**src/rtl/hazard_pkg.sv**
```systemverilog
// Shared widths, FSM encoding and constants for the hazard controller.
package hazard_pkg;
   localparam int HZ_WORD_LEN     = 32;
   localparam int HZ_REG_ADDR_LEN = 5;

   localparam logic [HZ_REG_ADDR_LEN-1:0] ZERO_REG = '0;

   typedef enum logic {
      RUN      = 1'b0,
      MEM_WAIT = 1'b1
   } state_t;
endpackage

```
**src/rtl/hazard_if.sv**
```systemverilog
// Freeze/flush interface between the hazard controller and the 5-stage pipeline.
interface hazard_if
   import hazard_pkg::*;
#(
   parameter int REG_ADDR_LEN = HZ_REG_ADDR_LEN
);
   logic                    id_valid;
   logic [REG_ADDR_LEN-1:0] id_src1;
   logic [REG_ADDR_LEN-1:0] id_src2;
   logic                    id_two_src;
   logic [REG_ADDR_LEN-1:0] exe_rd;
   logic                    exe_wb_en;
   logic                    exe_mem_read;
   logic                    exe_br_taken;
   logic [REG_ADDR_LEN-1:0] mem_rd;
   logic                    mem_wb_en;
   logic                    dmem_req;
   logic                    dmem_ready;
   logic                    freeze_if;
   logic                    flush_if;
   logic                    bubble_id;
   logic                    freeze_pipe;

   modport master (
      input  id_valid, id_src1, id_src2, id_two_src,
      input  exe_rd, exe_wb_en, exe_mem_read, exe_br_taken,
      input  mem_rd, mem_wb_en, dmem_req, dmem_ready,
      output freeze_if, flush_if, bubble_id, freeze_pipe
   );

   modport slave (
      output id_valid, id_src1, id_src2, id_two_src,
      output exe_rd, exe_wb_en, exe_mem_read, exe_br_taken,
      output mem_rd, mem_wb_en, dmem_req, dmem_ready,
      input  freeze_if, flush_if, bubble_id, freeze_pipe
   );
endinterface

```
**src/rtl/hazard_ctrl_sat_counter.sv**
```systemverilog
// Event counter that sticks at all-ones instead of wrapping.
module sat_counter #(
   parameter int CNT_LEN = 16
) (
   input  logic               clk,
   input  logic               rst,
   input  logic               en,
   output logic [CNT_LEN-1:0] cnt
);
   always_ff @(posedge clk or negedge rst) begin
      if (!rst) begin
         cnt <= '0;
      end else if (en && (cnt != '1)) begin
         cnt <= cnt + CNT_LEN'(1);
      end
   end
endmodule

```
**src/rtl/hazard_ctrl.sv**
```systemverilog
// Pipeline hazard controller: load-use/data stalls, branch flush, data-memory wait,
// plus saturating stall/flush counters.
module hazard_ctrl
   import hazard_pkg::*;
#(
   parameter int WORD_LEN     = HZ_WORD_LEN,
   parameter int REG_ADDR_LEN = HZ_REG_ADDR_LEN,
   parameter int FORWARD_EN   = 1,
   parameter int CNT_LEN      = 16
) (
   input  logic               clk,
   input  logic               rst,
   hazard_if.master           hif,
   output logic [CNT_LEN-1:0] stall_cnt,
   output logic [CNT_LEN-1:0] flush_cnt
);
   if (CNT_LEN > WORD_LEN) begin : g_cnt_len_check
      $error("CNT_LEN must not exceed WORD_LEN");
   end

   localparam logic [REG_ADDR_LEN-1:0] ZERO = REG_ADDR_LEN'(ZERO_REG);

   state_t state, state_nxt;
   logic   m1_exe, m2_exe, m1_mem, m2_mem;
   logic   hazard, mem_wait;

   always_comb begin
      m1_exe = hif.id_valid && (hif.id_src1 != ZERO) && (hif.id_src1 == hif.exe_rd) && hif.exe_wb_en;
      m2_exe = hif.id_valid && hif.id_two_src && (hif.id_src2 != ZERO) &&
               (hif.id_src2 == hif.exe_rd) && hif.exe_wb_en;
      m1_mem = hif.id_valid && (hif.id_src1 != ZERO) && (hif.id_src1 == hif.mem_rd) && hif.mem_wb_en;
      m2_mem = hif.id_valid && hif.id_two_src && (hif.id_src2 != ZERO) &&
               (hif.id_src2 == hif.mem_rd) && hif.mem_wb_en;
      if (FORWARD_EN != 0) hazard = (m1_exe || m2_exe) && hif.exe_mem_read;
      else                 hazard = m1_exe || m2_exe || m1_mem || m2_mem;
   end

   // Wait covers the request cycle itself and every cycle until ready.
   always_comb begin
      state_nxt = state;
      mem_wait  = 1'b0;
      case (state)
         RUN: begin
            if (hif.dmem_req && !hif.dmem_ready) begin
               mem_wait  = 1'b1;
               state_nxt = MEM_WAIT;
            end
         end
         MEM_WAIT: begin
            if (hif.dmem_ready) state_nxt = RUN;
            else                mem_wait  = 1'b1;
         end
         default: state_nxt = RUN;
      endcase
   end

   always_ff @(posedge clk or negedge rst) begin
      if (!rst) state <= RUN;
      else      state <= state_nxt;
   end

   always_comb begin
      hif.freeze_if   = 1'b0;
      hif.flush_if    = 1'b0;
      hif.bubble_id   = 1'b0;
      hif.freeze_pipe = 1'b0;
      if (rst) begin
         if (mem_wait) begin
            hif.freeze_if   = 1'b1;
            hif.freeze_pipe = 1'b1;
         end else if (hif.exe_br_taken) begin
            hif.flush_if  = 1'b1;
            hif.bubble_id = 1'b1;
         end else if (hazard) begin
            hif.freeze_if = 1'b1;
            hif.bubble_id = 1'b1;
         end
      end
   end

   sat_counter #(.CNT_LEN(CNT_LEN)) u_stall_cnt (
      .clk (clk),
      .rst (rst),
      .en  (hif.freeze_if),
      .cnt (stall_cnt)
   );

   sat_counter #(.CNT_LEN(CNT_LEN)) u_flush_cnt (
      .clk (clk),
      .rst (rst),
      .en  (hif.flush_if),
      .cnt (flush_cnt)
   );
endmodule

```
**src/flat_wrapper.sv**
```systemverilog
// flat-port wrapper written by rule: the top's interface ports become plain ports
module hazard_ctrl_flat import hazard_pkg::*;
#(
   parameter int WORD_LEN     = HZ_WORD_LEN,
   parameter int REG_ADDR_LEN = HZ_REG_ADDR_LEN,
   parameter int FORWARD_EN   = 1,
   parameter int CNT_LEN      = 16
)
  (clk, rst, stall_cnt, flush_cnt, hif_id_valid, hif_id_src1, hif_id_src2, hif_id_two_src, hif_exe_rd, hif_exe_wb_en, hif_exe_mem_read, hif_exe_br_taken, hif_mem_rd, hif_mem_wb_en, hif_dmem_req, hif_dmem_ready, hif_freeze_if, hif_flush_if, hif_bubble_id, hif_freeze_pipe);
  hazard_if #(.REG_ADDR_LEN(REG_ADDR_LEN)) hif_i ();
  input  logic clk;
  input  logic rst;
  output logic [CNT_LEN-1:0] stall_cnt;
  output logic [CNT_LEN-1:0] flush_cnt;
  input wire logic [$bits(hif_i.id_valid)-1:0] hif_id_valid;
  input wire logic [$bits(hif_i.id_src1)-1:0] hif_id_src1;
  input wire logic [$bits(hif_i.id_src2)-1:0] hif_id_src2;
  input wire logic [$bits(hif_i.id_two_src)-1:0] hif_id_two_src;
  input wire logic [$bits(hif_i.exe_rd)-1:0] hif_exe_rd;
  input wire logic [$bits(hif_i.exe_wb_en)-1:0] hif_exe_wb_en;
  input wire logic [$bits(hif_i.exe_mem_read)-1:0] hif_exe_mem_read;
  input wire logic [$bits(hif_i.exe_br_taken)-1:0] hif_exe_br_taken;
  input wire logic [$bits(hif_i.mem_rd)-1:0] hif_mem_rd;
  input wire logic [$bits(hif_i.mem_wb_en)-1:0] hif_mem_wb_en;
  input wire logic [$bits(hif_i.dmem_req)-1:0] hif_dmem_req;
  input wire logic [$bits(hif_i.dmem_ready)-1:0] hif_dmem_ready;
  output wire logic [$bits(hif_i.freeze_if)-1:0] hif_freeze_if;
  output wire logic [$bits(hif_i.flush_if)-1:0] hif_flush_if;
  output wire logic [$bits(hif_i.bubble_id)-1:0] hif_bubble_id;
  output wire logic [$bits(hif_i.freeze_pipe)-1:0] hif_freeze_pipe;
  assign hif_i.id_valid = hif_id_valid;
  assign hif_i.id_src1 = hif_id_src1;
  assign hif_i.id_src2 = hif_id_src2;
  assign hif_i.id_two_src = hif_id_two_src;
  assign hif_i.exe_rd = hif_exe_rd;
  assign hif_i.exe_wb_en = hif_exe_wb_en;
  assign hif_i.exe_mem_read = hif_exe_mem_read;
  assign hif_i.exe_br_taken = hif_exe_br_taken;
  assign hif_i.mem_rd = hif_mem_rd;
  assign hif_i.mem_wb_en = hif_mem_wb_en;
  assign hif_i.dmem_req = hif_dmem_req;
  assign hif_i.dmem_ready = hif_dmem_ready;
  assign hif_freeze_if = hif_i.freeze_if;
  assign hif_flush_if = hif_i.flush_if;
  assign hif_bubble_id = hif_i.bubble_id;
  assign hif_freeze_pipe = hif_i.freeze_pipe;
  hazard_ctrl #(.WORD_LEN(WORD_LEN), .REG_ADDR_LEN(REG_ADDR_LEN), .FORWARD_EN(FORWARD_EN), .CNT_LEN(CNT_LEN)) u_core (.clk(clk), .rst(rst), .hif(hif_i), .stall_cnt(stall_cnt), .flush_cnt(flush_cnt));
endmodule
```
**config.mk**
```make
export PLATFORM = asap7
export DESIGN_NAME = hazard_ctrl_flat
export DESIGN_NICKNAME = d
export VERILOG_FILES = /design/src/rtl/hazard_pkg.sv /design/src/rtl/hazard_if.sv /design/src/rtl/hazard_ctrl_sat_counter.sv /design/src/rtl/hazard_ctrl.sv /design/src/flat_wrapper.sv
export SDC_FILE = /design/constraint.sdc
export NUM_CORES = 1
export LEC_CHECK = 0
export BUFFER_PORTS_ARGS = -buffer_cell BUFx2_ASAP7_75t_R
export CAP_MARGIN = 20
export CORE_MARGIN = 1.5
export CORE_UTILIZATION = 47
export CORNER = TC
export CTS_CLUSTER_DIAMETER = 20
export DETAILED_ROUTE_END_ITERATION = 10
export PLACE_DENSITY_LB_ADDON = 0.05
export SETUP_SLACK_MARGIN = 50.0
export SLEW_MARGIN = 40
export SYNTH_ARGS = -nofsm -noshare
export SYNTH_HDL_FRONTEND = slang
export SYNTH_HIERARCHICAL = 1
export SYNTH_MINIMUM_KEEP_SIZE = 0
export SYNTH_SLANG_ARGS = --single-unit
export TNS_END_PERCENT = 30
```
**constraint.sdc**
```tcl
# times in ps, capacitances in fF
create_clock -name clk -period 290 [get_ports clk]
set_input_delay 29 -clock clk [delete_from_list [all_inputs] [get_ports clk]]
set_output_delay 29 -clock clk [all_outputs]
set_load 1 [all_outputs]
```
**asap7_excerpts/config.mk**
```make
# From asap7/config.mk (excerpt)
# A value set with ?= is a default, which the design's own settings replace.
export DONT_USE_CELLS          = *x1p*_ASAP7* *xp*_ASAP7*
export DONT_USE_CELLS          += SDF* ICG*
export PLACE_DENSITY ?= 0.60
export MIN_ROUTING_LAYER       ?= M2
export MIN_CLK_ROUTING_LAYER   ?= M4
export MAX_ROUTING_LAYER       ?= M7
```
**asap7_excerpts/tech.lef**
```lef
# From asap7/lef/asap7_tech_1x_201209.lef (excerpt)
LAYER M2
  TYPE ROUTING ;
  DIRECTION HORIZONTAL ;
  WIDTH 0.018 ;
  PITCH 0.045 0.036 ;
END M2
LAYER M3
  TYPE ROUTING ;
  DIRECTION VERTICAL ;
  PITCH 0.036 ;
  WIDTH 0.018 ;
END M3
LAYER M4
  TYPE ROUTING ;
  DIRECTION HORIZONTAL ;
  PITCH 0.048 ;
  WIDTH 0.024 ;
END M4
LAYER M5
  TYPE ROUTING ;
  DIRECTION VERTICAL ;
  PITCH 0.048 ;
  WIDTH 0.024 ;
END M5
LAYER M6
  TYPE ROUTING ;
  DIRECTION HORIZONTAL ;
  PITCH 0.064 ;
  WIDTH 0.032 ;
END M6
LAYER M7
  TYPE ROUTING ;
  DIRECTION VERTICAL ;
  PITCH 0.064 ;
  WIDTH 0.032 ;
  TYPE ROUTING ;
  DIRECTION VERTICAL ;
END M7
# From asap7/lef/asap7sc7p5t_28_R_1x_220121a.lef (excerpt)
SITE asap7sc7p5t
  CLASS CORE ;
  SIZE 0.054 BY 0.270 ;
END asap7sc7p5t
```
**asap7_excerpts/setRC.tcl**
```tcl
# From asap7/setRC.tcl (excerpt)
# Resistance in kohm and capacitance in fF, per um of wire. Final timing uses extracted values instead.
set_layer_rc -layer M2 -resistance 4.62311E-02 -capacitance 1.84542E-01
set_layer_rc -layer M3 -resistance 3.63251E-02 -capacitance 1.53955E-01
set_layer_rc -layer M4 -resistance 2.03083E-02 -capacitance 1.89434E-01
set_layer_rc -layer M5 -resistance 1.93005E-02 -capacitance 1.71593E-01
set_layer_rc -layer M6 -resistance 1.18619E-02 -capacitance 1.76146E-01
set_layer_rc -layer M7 -resistance 1.25311E-02 -capacitance 1.47030E-01
set_wire_rc -signal -resistance 3.23151E-02 -capacitance 1.73323E-01
set_wire_rc -clock -resistance 5.13971E-02 -capacitance 1.44549E-01
```
**asap7_excerpts/cells.lib**
```liberty
/* Excerpt of the cell library that the flow read, with its values unchanged. Cells: for some kinds
   of gate, the type with the most total area after synthesis of run 1. It also covers part of the
   worst setup path after layout of run 1. Some of that path's arcs have their delay table, with
   only the index points near the path's slews and loads. Where several tables fit an arc's edges,
   the slowest sets its delay; tables that set no delay on this path are left out. Units and nominal
   conditions, the same in each file, are given once. Everything else is left out. */
/* asap7/lib/NLDM/asap7sc7p5t_AO_RVT_TT_nldm_211120.lib.gz */
library (asap7sc7p5t_AO_RVT_TT_nldm_211120) {
  delay_model : table_lookup;
  capacitive_load_unit (1,ff);
  leakage_power_unit : "1pW";
  time_unit : "1ps";
  voltage_unit : "1V";
  nom_temperature : 25;
  nom_voltage : 0.7;
  operating_conditions (PVT_0P7V_25C) {
    process : 1;
    temperature : 25;
    voltage : 0.7;
  }
  lu_table_template (delay_template_7x7_x1) {
    variable_1 : input_net_transition;
    variable_2 : total_output_net_capacitance;
  }
  cell (AO21x1_ASAP7_75t_R) {
    area : 0.08748;
    pin (Y) {
      direction : output;
      function : "(A1 * A2) + (B)";
      timing () {
        related_pin : "A2";
        timing_sense : positive_unate;
        timing_type : combinational;
        cell_fall (delay_template_7x7_x1) {
          index_1 ("20, 40");
          index_2 ("0.72, 1.44");
          values ( \
            "23.3386, 26.3504", \
            "28.2761, 31.4172" \
          );
        }
      }
    }
    pin (A1) {
      direction : input;
      capacitance : 0.556025;
    }
    pin (A2) {
      direction : input;
      capacitance : 0.57002;
    }
    pin (B) {
      direction : input;
      capacitance : 0.570737;
    }
  }
}
/* asap7/lib/NLDM/asap7sc7p5t_INVBUF_RVT_TT_nldm_220122.lib.gz */
library (asap7sc7p5t_INVBUF_RVT_TT_nldm_211120) {
  lu_table_template (delay_template_7x7_x1) {
    variable_1 : input_net_transition;
    variable_2 : total_output_net_capacitance;
  }
  cell (INVx2_ASAP7_75t_R) {
    area : 0.05832;
    pin (Y) {
      direction : output;
      function : "!A";
      timing () {
        related_pin : "A";
        timing_sense : negative_unate;
        timing_type : combinational;
        cell_fall (delay_template_7x7_x1) {
          index_1 ("10, 20");
          index_2 ("1.44, 2.88, 5.76");
          values ( \
            "7.30973, 9.83937, 14.5092", \
            "9.59509, 12.9774, 18.1067" \
          );
        }
      }
    }
    pin (A) {
      direction : input;
      capacitance : 1.19281;
    }
  }
}
/* asap7/lib/NLDM/asap7sc7p5t_SEQ_RVT_TT_nldm_220123.lib */
library (asap7sc7p5t_SEQ_RVT_TT_nldm_220123) {
  cell (DFFASRHQNx1_ASAP7_75t_R) {
    area : 0.37908;
    leakage_power () {
      value : 288.555;
    }
    pin (QN) {
      direction : output;
      function : "IQN";
    }
    pin (CLK) {
      direction : input;
      capacitance : 0.462899;
    }
    pin (D) {
      direction : input;
      capacitance : 0.561679;
    }
    pin (RESETN) {
      direction : input;
      capacitance : 0.73979;
    }
    pin (SETN) {
      direction : input;
      capacitance : 1.07945;
    }
    ff (IQN,IQNN) {
      clear : "!SETN";
      clocked_on : "CLK";
      next_state : "!D";
      preset : "!RESETN";
    }
  }
}
/* asap7/lib/NLDM/asap7sc7p5t_SIMPLE_RVT_TT_nldm_211120.lib.gz */
library (asap7sc7p5t_SIMPLE_RVT_TT_nldm_211120) {
  lu_table_template (delay_template_7x7_x1) {
    variable_1 : input_net_transition;
    variable_2 : total_output_net_capacitance;
  }
  cell (AND2x2_ASAP7_75t_R) {
    area : 0.08748;
    pin (Y) {
      direction : output;
      function : "(A * B)";
      timing () {
        related_pin : "B";
        timing_sense : positive_unate;
        timing_type : combinational;
        cell_rise (delay_template_7x7_x1) {
          index_1 ("10, 20");
          index_2 ("1.44, 2.88, 5.76");
          values ( \
            "21.042, 24.6474, 30.9179", \
            "24.0901, 27.6689, 33.958" \
          );
        }
      }
    }
    pin (A) {
      direction : input;
      capacitance : 0.483326;
    }
    pin (B) {
      direction : input;
      capacitance : 0.526322;
    }
  }
  cell (OR4x1_ASAP7_75t_R) {
    area : 0.10206;
    leakage_power () {
      value : 88.8269;
    }
    pin (Y) {
      direction : output;
      function : "(A) + (B) + (C) + (D)";
      timing () {
        related_pin : "A";
        timing_sense : positive_unate;
        timing_type : combinational;
        cell_fall (delay_template_7x7_x1) {
          index_1 ("10, 20");
          index_2 ("1.44, 2.88, 5.76");
          values ( \
            "36.6141, 43.2247, 54.2586", \
            "38.9533, 45.5377, 56.5837" \
          );
        }
      }
    }
    pin (A) {
      direction : input;
      capacitance : 0.596175;
    }
    pin (B) {
      direction : input;
      capacitance : 0.551855;
    }
    pin (C) {
      direction : input;
      capacitance : 0.547777;
    }
    pin (D) {
      direction : input;
      capacitance : 0.567232;
    }
  }
  cell (XNOR2x2_ASAP7_75t_R) {
    area : 0.16038;
    leakage_power () {
      value : 236.537;
    }
    pin (Y) {
      direction : output;
      function : "(A * B) + (!A * !B)";
      timing () {
        related_pin : "B";
        timing_sense : negative_unate;
        timing_type : combinational;
        when : "!A";
        cell_rise (delay_template_7x7_x1) {
          index_1 ("10, 20");
          index_2 ("1.44, 2.88, 5.76");
          values ( \
            "29.7374, 33.0178, 39.0257", \
            "32.7222, 36.0274, 42.0367" \
          );
        }
      }
    }
    pin (A) {
      direction : input;
      capacitance : 0.972655;
    }
    pin (B) {
      direction : input;
      capacitance : 0.940348;
    }
  }
}
```
# Cells and area after synthesis of run 1, for the excerpt's cell types
[synth_cell_usage] lib_cell="DFFASRHQNx1" count=33 area_um2=12.510
[synth_cell_usage] lib_cell="XNOR2x2" count=17 area_um2=2.726
[synth_cell_usage] lib_cell="OR4x1" count=18 area_um2=1.837
[synth_cell_usage] lib_cell="AO21x1" count=7 area_um2=0.612
[synth_cell_usage] lib_cell="AND2x2" count=3 area_um2=0.262
[synth_cell_usage] lib_cell="other types (17)" count=112 area_um2=9.856
[synth_cell_usage] lib_cell="total" count=190 area_um2=27.804

# Cell delays on the worst setup path of the routed design of run 1
# Extracted parasitics: loads include the wires, and delays are computed at the effective capacitance, not at the whole load.
[layout_launch] kind="reg2reg" launch_clock_arrival_ps=52.0
[layout_arcs] lib_cell="DFFASRHQNx1" pins="CLK->QN" edges="rise->fall" input_wire_delay_ps=0.0 input_transition_ps=34.4 load_fF=0.93 cell_delay_ps=63.1
[layout_arcs] lib_cell="AO21x1" pins="A2->Y" edges="fall->fall" input_wire_delay_ps=0.1 input_transition_ps=22.8 load_fF=1.37 cell_delay_ps=26.7
[layout_arcs] lib_cell="INVx1" pins="A->Y" edges="fall->rise" input_wire_delay_ps=0.1 input_transition_ps=14.3 load_fF=1.12 cell_delay_ps=11.7
[layout_arcs] lib_cell="AND2x2" pins="B->Y" edges="rise->rise" input_wire_delay_ps=0.0 input_transition_ps=14.0 load_fF=1.43 cell_delay_ps=22.2
[layout_arcs] lib_cell="AO21x2" pins="B->Y" edges="rise->rise" input_wire_delay_ps=0.1 input_transition_ps=11.8 load_fF=1.96 cell_delay_ps=19.2
[layout_arcs] lib_cell="INVx2" pins="A->Y" edges="rise->fall" input_wire_delay_ps=0.1 input_transition_ps=14.3 load_fF=1.98 cell_delay_ps=9.3
[layout_arcs] lib_cell="OR4x1" pins="A->Y" edges="fall->fall" input_wire_delay_ps=0.1 input_transition_ps=10.3 load_fF=3.47 cell_delay_ps=45.4
[layout_arcs] lib_cell="OR4x1" pins="B->Y" edges="fall->fall" input_wire_delay_ps=0.3 input_transition_ps=33.8 load_fF=0.93 cell_delay_ps=41.9
[layout_arcs] lib_cell="XNOR2x2" pins="B->Y" edges="fall->rise" input_wire_delay_ps=0.1 input_transition_ps=15.5 load_fF=0.65 cell_delay_ps=29.6
[layout_path_end] arrival_ps=322.2 required_time_ps=325.3 slack_ps=3.1

==> flow_summary.json, run 1 <==
{
  "reg2reg_from": "u_core/state$_DFF_PN0_",
  "fin_cells": 363,
  "maxCapViolCount": 0,
  "period_minus_slack_ps": 286.9,
  "initial_utilization": 0.4796,
  "maxSlewViolCount": 0,
  "ys.warnings.count": 35,
  "via_per_inst": 5.749,
  "grt_pass1_wl_um": 883,
  "netlist_instances": 190,
  "post-synth-top-count-cell": "INVx1",
  "min_period_over_period": 0.9893,
  "fp.dieArea_um2": 114.3,
  "dp.cells": 346,
  "worstPathArrival_ps": 322,
  "die_h_um": 10.69,
  "crit_end": "u_core/u_stall_cnt/cnt[5]$_DFFE_PN0P_",
  "grt_setup_unrepaired": "yes",
  "outcome": "complete, no violations",
  "drive_gt1_frac": 0.4202,
  "slew_headroom": 0.6952,
  "synth_ff_type": "DFFASRHQNx1",
  "powerDensity_nw_per_um2": 11280,
  "yosys.area.top_type": "DFFASRHQNx1",
  "syn_to_final_growth_pct": 37.60,
  "vias": 2087,
  "hp-class": "primary input to asynchronous set/reset pin",
  "hold_viol": 0,
  "gp_congestion": 0.5420,
  "grt_pass1_vias": 1959,
  "fin_nets": 336,
  "dieWidth_um": 10.69,
  "vdd_drop_max_v": 0.002635,
  "clk_pin_slew_ps": 36,
  "rr_worst_depth": 8,
  "cts.sinks": 33,
  "synthDistinctLibCells": 22,
  "finish.instance_area_um2": 38.26,
  "synthArstFlopShare": 1.000,
  "antenna_left": 0,
  "critPathKind": "flip-flop to flip-flop",
  "gr-usage-all-layers": 0.06001,
  "ys_seq_elements": 33,
  "ios": 66,
  "clock.fmax_ghz": 3.486,
  "drt_first_iter_violations": 52,
  "wl_m2_um": 209,
  "io_buffers": 59,
  "cp-startpoint": "u_core/state$_DFF_PN0_",
  "dp_hpwl_um": 440.6,
  "placed_cell_area_um2": 35.91,
  "seq_area_frac_synth": 0.4499,
  "r2r_setup_slack_ps": 3,
  "clock_latency_ps": 53,
  "cts-root-buf": "BUFx2",
  "clk_path_buf_depth": 2,
  "rows": 28,
  "numCtsBuffers": 5,
  "fp.coreArea_um2": 57.97,
  "synth_top_area_share": 0.4499,
  "crit_path_end_kind": "flip-flop",
  "synth_common_cells": "INVx1, DFFASRHQNx1, OR3x1, OR4x1, XNOR2x2",
  "drc": 0,
  "tritoncts": "done",
  "first_pass_iters": 3,
  "p_leak_nw": 28.45,
  "wl_m3_um": 241,
  "overflow": 0,
  "highest_layer": "M5",
  "syn_area_um2": 27.80,
  "m4_length_um": 72,
  "syn_avg_cell_area_um2": 0.1463,
  "wirelength_um": 543,
  "finalSetupViolCount": 0,
  "ctsHtreeMaxLevel": 2,
  "finClkSkew_ps": 5.871,
  "yosys-top-cells-area": "DFFASRHQNx1, XNOR2x2, OR4x1",
  "post-route-util": 0.6600,
  "avgRoutedWirePerCell_um": 1.496,
  "grt_max_degree": 34,
  "cp-start-kind": "flip-flop",
  "cp.required_ps": 325,
  "r2r-end": "u_core/u_stall_cnt/cnt[5]$_DFFE_PN0P_",
  "crit_fanout": 5,
  "antenna_cells": 0,
  "tightest_slew_ps": 97.53
}
## stage by stage
step / setup slack, ps / power, mW / setup TNS (ps) / hold WS [ps]
detailed placement: -38.07 / 0.3360 / -359.4 / 59.89
floorplan: -12.78 / 0.2707 / -65.12 / 7.837
global placement: -35.27 / 0.3354 / -322.3 / 59.25
finish: 3.115 / 0.4314 / 0 / 7.325
global route: -4.538 / 0.4487 / -4.538 / 7.555
CTS: -0.8089 / 0.4331 / -0.8089 / 8.480
## per-layer routing
layer | track usage | vias up
M7 | 0 | -
M3 | 0.1089 | 109
M5 | 0.01597 | 0
M4 | 0.04519 | 29
M1 | - | 816
M6 | 0 | 0
M2 | 0.1263 | 1133
## registers in the layout (all words and copies together), names as in the netlist
name	flops
u_core/u_flush_cnt/cnt	16
u_core/u_stall_cnt/cnt	16
u_core/state	1
## how the worst min path moves through the flow
stage,startpoint,to,slack (ps),cells past startpoint
6_report,rst,u_core/u_flush_cnt/cnt[14]$_DFFE_PN0P_,7,2
5_1_grt,rst,u_core/u_stall_cnt/cnt[15]$_DFFE_PN0P_,8,2
4_1_cts,rst,u_core/u_stall_cnt/cnt[15]$_DFFE_PN0P_,8,2
3_5_place_dp,u_core/u_stall_cnt/cnt[15]$_DFFE_PN0P_,u_core/u_stall_cnt/cnt[15]$_DFFE_PN0P_,60,1
3_3_place_gp,u_core/u_flush_cnt/cnt[15]$_DFFE_PN0P_,u_core/u_flush_cnt/cnt[15]$_DFFE_PN0P_,59,1
2_1_floorplan,rst,u_core/state$_DFF_PN0_,8,0
## cell usage in the layout (no fill, tap or decap), types with 3 or more instances in the layout
cell type,instances
XNOR2x2,17
OAI21x1,6
AND2x2,3
OA21x2,8
DFFASRHQNx1,33
XNOR2x1,9
BUFx6f,4
OR3x1,16
AND4x1,4
NAND2x1,3
OR4x1,17
BUFx3,20
BUFx2,62
NOR3x1,4
TIEHIx1,33
INVx1,37
AO21x1,7
## power by group
group          switching, mW  internal, mW
logic                 0.0715        0.0902
clock network         0.0489        0.0480
registers             0.0238         0.149
total                  0.144         0.287
## cells by family after synthesis
kind of cell    count (synthesis)  synth area share
other cells                     3          0.004719
buf+inv                        41           0.07184
simple gates                   60            0.2181
compound gates                 27            0.1007
flops                          33            0.4499
xor+xnor                       26            0.1547
## layout make-up
| class | count | area [um2] |
|---|---|---|
| clock inverter | 1 | 0.08748 |
| inverter | 39 | 1.735 |
| tie | 33 | 1.443 |
| tap | 56 | 1.633 |
| fill | 352 | 19.71 |
| timing repair buffer | 81 | 6.488 |
| multi-input combinational | 113 | 13.59 |
| sequential | 33 | 12.51 |
| clock buffer | 7 | 0.7727 |
## worst max-delay path, cell delays in order, from the launching register on
cell and delay [ps]:
DFFASRHQNx1 63, AO21x1 27, INVx1 12, AND2x2 22, AO21x2 19, INVx2 9
OR4x1 45, OR4x1 42, XNOR2x2 30
## what timing repair did
| action | CTS | global route |
|---|---|---|
| cloned | 0 | 0 |
| resized for setup | 8 | 7 |
| pin swaps | 28 | 19 |
| hold buffers | 1 | 0 |
| hold endpoints to repair | 1 | 0 |
| setup endpoints to repair | 35 | 35 |
| setup buffers | 4 | 4 |
Power figures use the tool's default switching activity.
==> run 2: changes to the inputs <==
--- a/config.mk
+++ b/config.mk
@@ -8,8 +8,9 @@
 export BUFFER_PORTS_ARGS = -buffer_cell BUFx2_ASAP7_75t_R
 export CAP_MARGIN = 20
 export CORE_MARGIN = 1.5
-export CORE_UTILIZATION = 47
+export CORE_UTILIZATION = 49
 export CORNER = TC
+export CTS_BUF_LIST = BUFx8_ASAP7_75t_R
 export CTS_CLUSTER_DIAMETER = 20
 export DETAILED_ROUTE_END_ITERATION = 10
 export PLACE_DENSITY_LB_ADDON = 0.05
==> flow_summary.json, run 2 (same netlist as run 1, synthesis figures left out) <==
{
  "placed_cell_area_um2": 36.11,
  "dp.cells": 347,
  "drt_first_iter_violations": 37,
  "clk_path_buf_depth": 2,
  "hp-class": "primary input to asynchronous set/reset pin",
  "ios": 66,
  "vdd_drop_max_v": 0.002958,
  "worstPathArrival_ps": 315,
  "io_buffers": 59,
  "cts.sinks": 33,
  "pwr-share-seq": 0.387,
  "clock.fmax_ghz": 3.497,
  "initial_utilization": 0.5081,
  "tightest_slew_ps": 98.47,
  "wirelength_um": 554,
  "ctsHtreeMaxLevel": 2,
  "critPathKind": "flip-flop to flip-flop",
  "gp_congestion": 0.5406,
  "reg.largest.list": "u_core/u_flush_cnt/cnt x16, u_core/u_stall_cnt/cnt x16, u_core/state x1",
  "switching_share": 0.3267,
  "crit_path_end_kind": "flip-flop",
  "hold_viol": 0,
  "dp_hpwl_um": 449.6,
  "overflow": 0,
  "antenna_cells": 0,
  "powerDensity_nw_per_um2": 11820,
  "outcome": "complete, no violations",
  "fin_nets": 333,
  "first_pass_iters": 3,
  "finalSetupViolCount": 0,
  "crit_fanout": 4,
  "clock_latency_ps": 47,
  "reg2reg_from": "u_core/state$_DFF_PN0_",
  "vias": 2079,
  "antenna_left": 0,
  "maxCapViolCount": 0,
  "tritoncts": "done",
  "clkPwrFrac": 0.249,
  "p_sw_mw": 0.1470,
  "cp.required_ps": 319,
  "dieWidth_um": 10.53,
  "drive_gt1_frac": 0.4145,
  "grt_pass1_vias": 2078,
  "p_leak_nw": 28.08,
  "syn_to_final_growth_pct": 36.97,
  "cp-startpoint": "u_core/state$_DFF_PN0_",
  "fill_cells": 324,
  "rows": 27,
  "p_int_mw": 0.3029,
  "power.total_mw": 0.4500,
  "final_common_cell": "BUFx2",
  "avgRoutedWirePerCell_um": 1.547,
  "grt_max_degree": 34,
  "combinationalPowerShare": 0.364,
  "period_minus_slack_ps": 285.9,
  "layout_common_cells": "BUFx2, INVx1, DFFASRHQNx1, TIEHIx1",
  "drc": 0,
  "grt_pass1_wl_um": 908,
  "slew_headroom": 0.6923,
  "min_period_over_period": 0.9860,
  "numCtsBuffers": 5,
  "clk_pin_slew_ps": 16,
  "fp.dieArea_um2": 110.9,
  "whs_ps": 17.31,
  "grt_setup_unrepaired": "yes",
  "cp-start-kind": "flip-flop",
  "finish.instance_area_um2": 38.08,
  "cts-root-buf": "BUFx8",
  "finClkSkew_ps": 2.681,
  "die_h_um": 10.53,
  "fp.coreArea_um2": 54.72,
  "fin_cells": 358,
  "maxSlewViolCount": 0,
  "gr-usage-all-layers": 0.06221,
  "via_per_inst": 5.807
}
==> run 2: changes by cell type in the layout (fill, tap and decap cells not counted), sizes merged <==
cell and change:
BUF -5, INV +2
==> run 2: layer usage <==
layer,vias up,GRT usage,routed length [um]
M1,809,-,-
M2,1116,0.1278,211
M3,122,0.1194,251
M4,32,0.04089,67
M5,0,0.01662,23
M6,0,0,0
M7,-,0,0
==> run 2: final timing paths <==
check / end / slack (ps) / depth (start not counted)
worst min-delay path: u_core/u_flush_cnt/cnt[6]$_DFFE_PN0P_ / 17 / 2
worst max register to register: u_core/u_stall_cnt/cnt[5]$_DFFE_PN0P_ / 4 / 8
min in group clk: u_core/state$_DFF_PN0_ / 26 / 4
worst max-delay path: u_core/u_stall_cnt/cnt[5]$_DFFE_PN0P_ / 4 / 8
max in group asynchronous: u_core/u_stall_cnt/cnt[11]$_DFFE_PN0P_ / 243 / 2
worst min register to register: u_core/u_stall_cnt/cnt[15]$_DFFE_PN0P_ / 59 / 1
==> run 2: metrics by stage <==
stage / setup WS [ps] / TNS [ps] / util
global placement: -29.61 / -281.5 / 0.6600
global route: -4.486 / -4.486 / 0.6960
CTS: 6.686 / 0 / 0.6832
floorplan: -12.78 / -65.12 / -
finish: 4.072 / 0 / 0.6960
detailed placement: -32.15 / -308.0 / 0.6600
==> run 2: power groups by stage <==
| stage | clock network, mW | logic, mW | registers (mW) |
|---|---|---|---|
| final | 0.112 | 0.164 | 0.174 |
| after global routing | 0.118 | 0.173 | 0.176 |
| after CTS | 0.114 | 0.165 | 0.174 |
| after detailed placement | 0 | 0.164 | 0.176 |
| after global placement | 0 | 0.163 | 0.176 |
| after floorplan | 0 | 0.0891 | 0.182 |
==> run 2: layout make-up <==
class	instances	area, um2	share of cell area
clock inverter	3	0.2041	0.005360
tap	54	1.575	0.04135
inverter	39	1.735	0.04556
multi-input combinational	113	13.59	0.3568
tie	33	1.443	0.03790
sequential	33	12.51	0.3285
timing repair buffer	78	6.153	0.1616
clock buffer	5	0.8748	0.02297
==> run 2: what timing repair did <==
action / in CTS / in global routing
hold buffers: 0 / 0
setup buffers: 2 / 1
endpoints found under the setup margin: 33 / 34
pin swaps: 4 / 28
gates resized for setup: 1 / 12
==> run 2: worst max-delay path: stages, from the launching register on <==
cell and delay [ps]:
DFFASRHQNx1 57, AO21x1 30, INVx1 14, AND2x2 22, AO21x2 19, INVx2 10, OR4x1 43, OR4x1 42
XNOR2x2 30
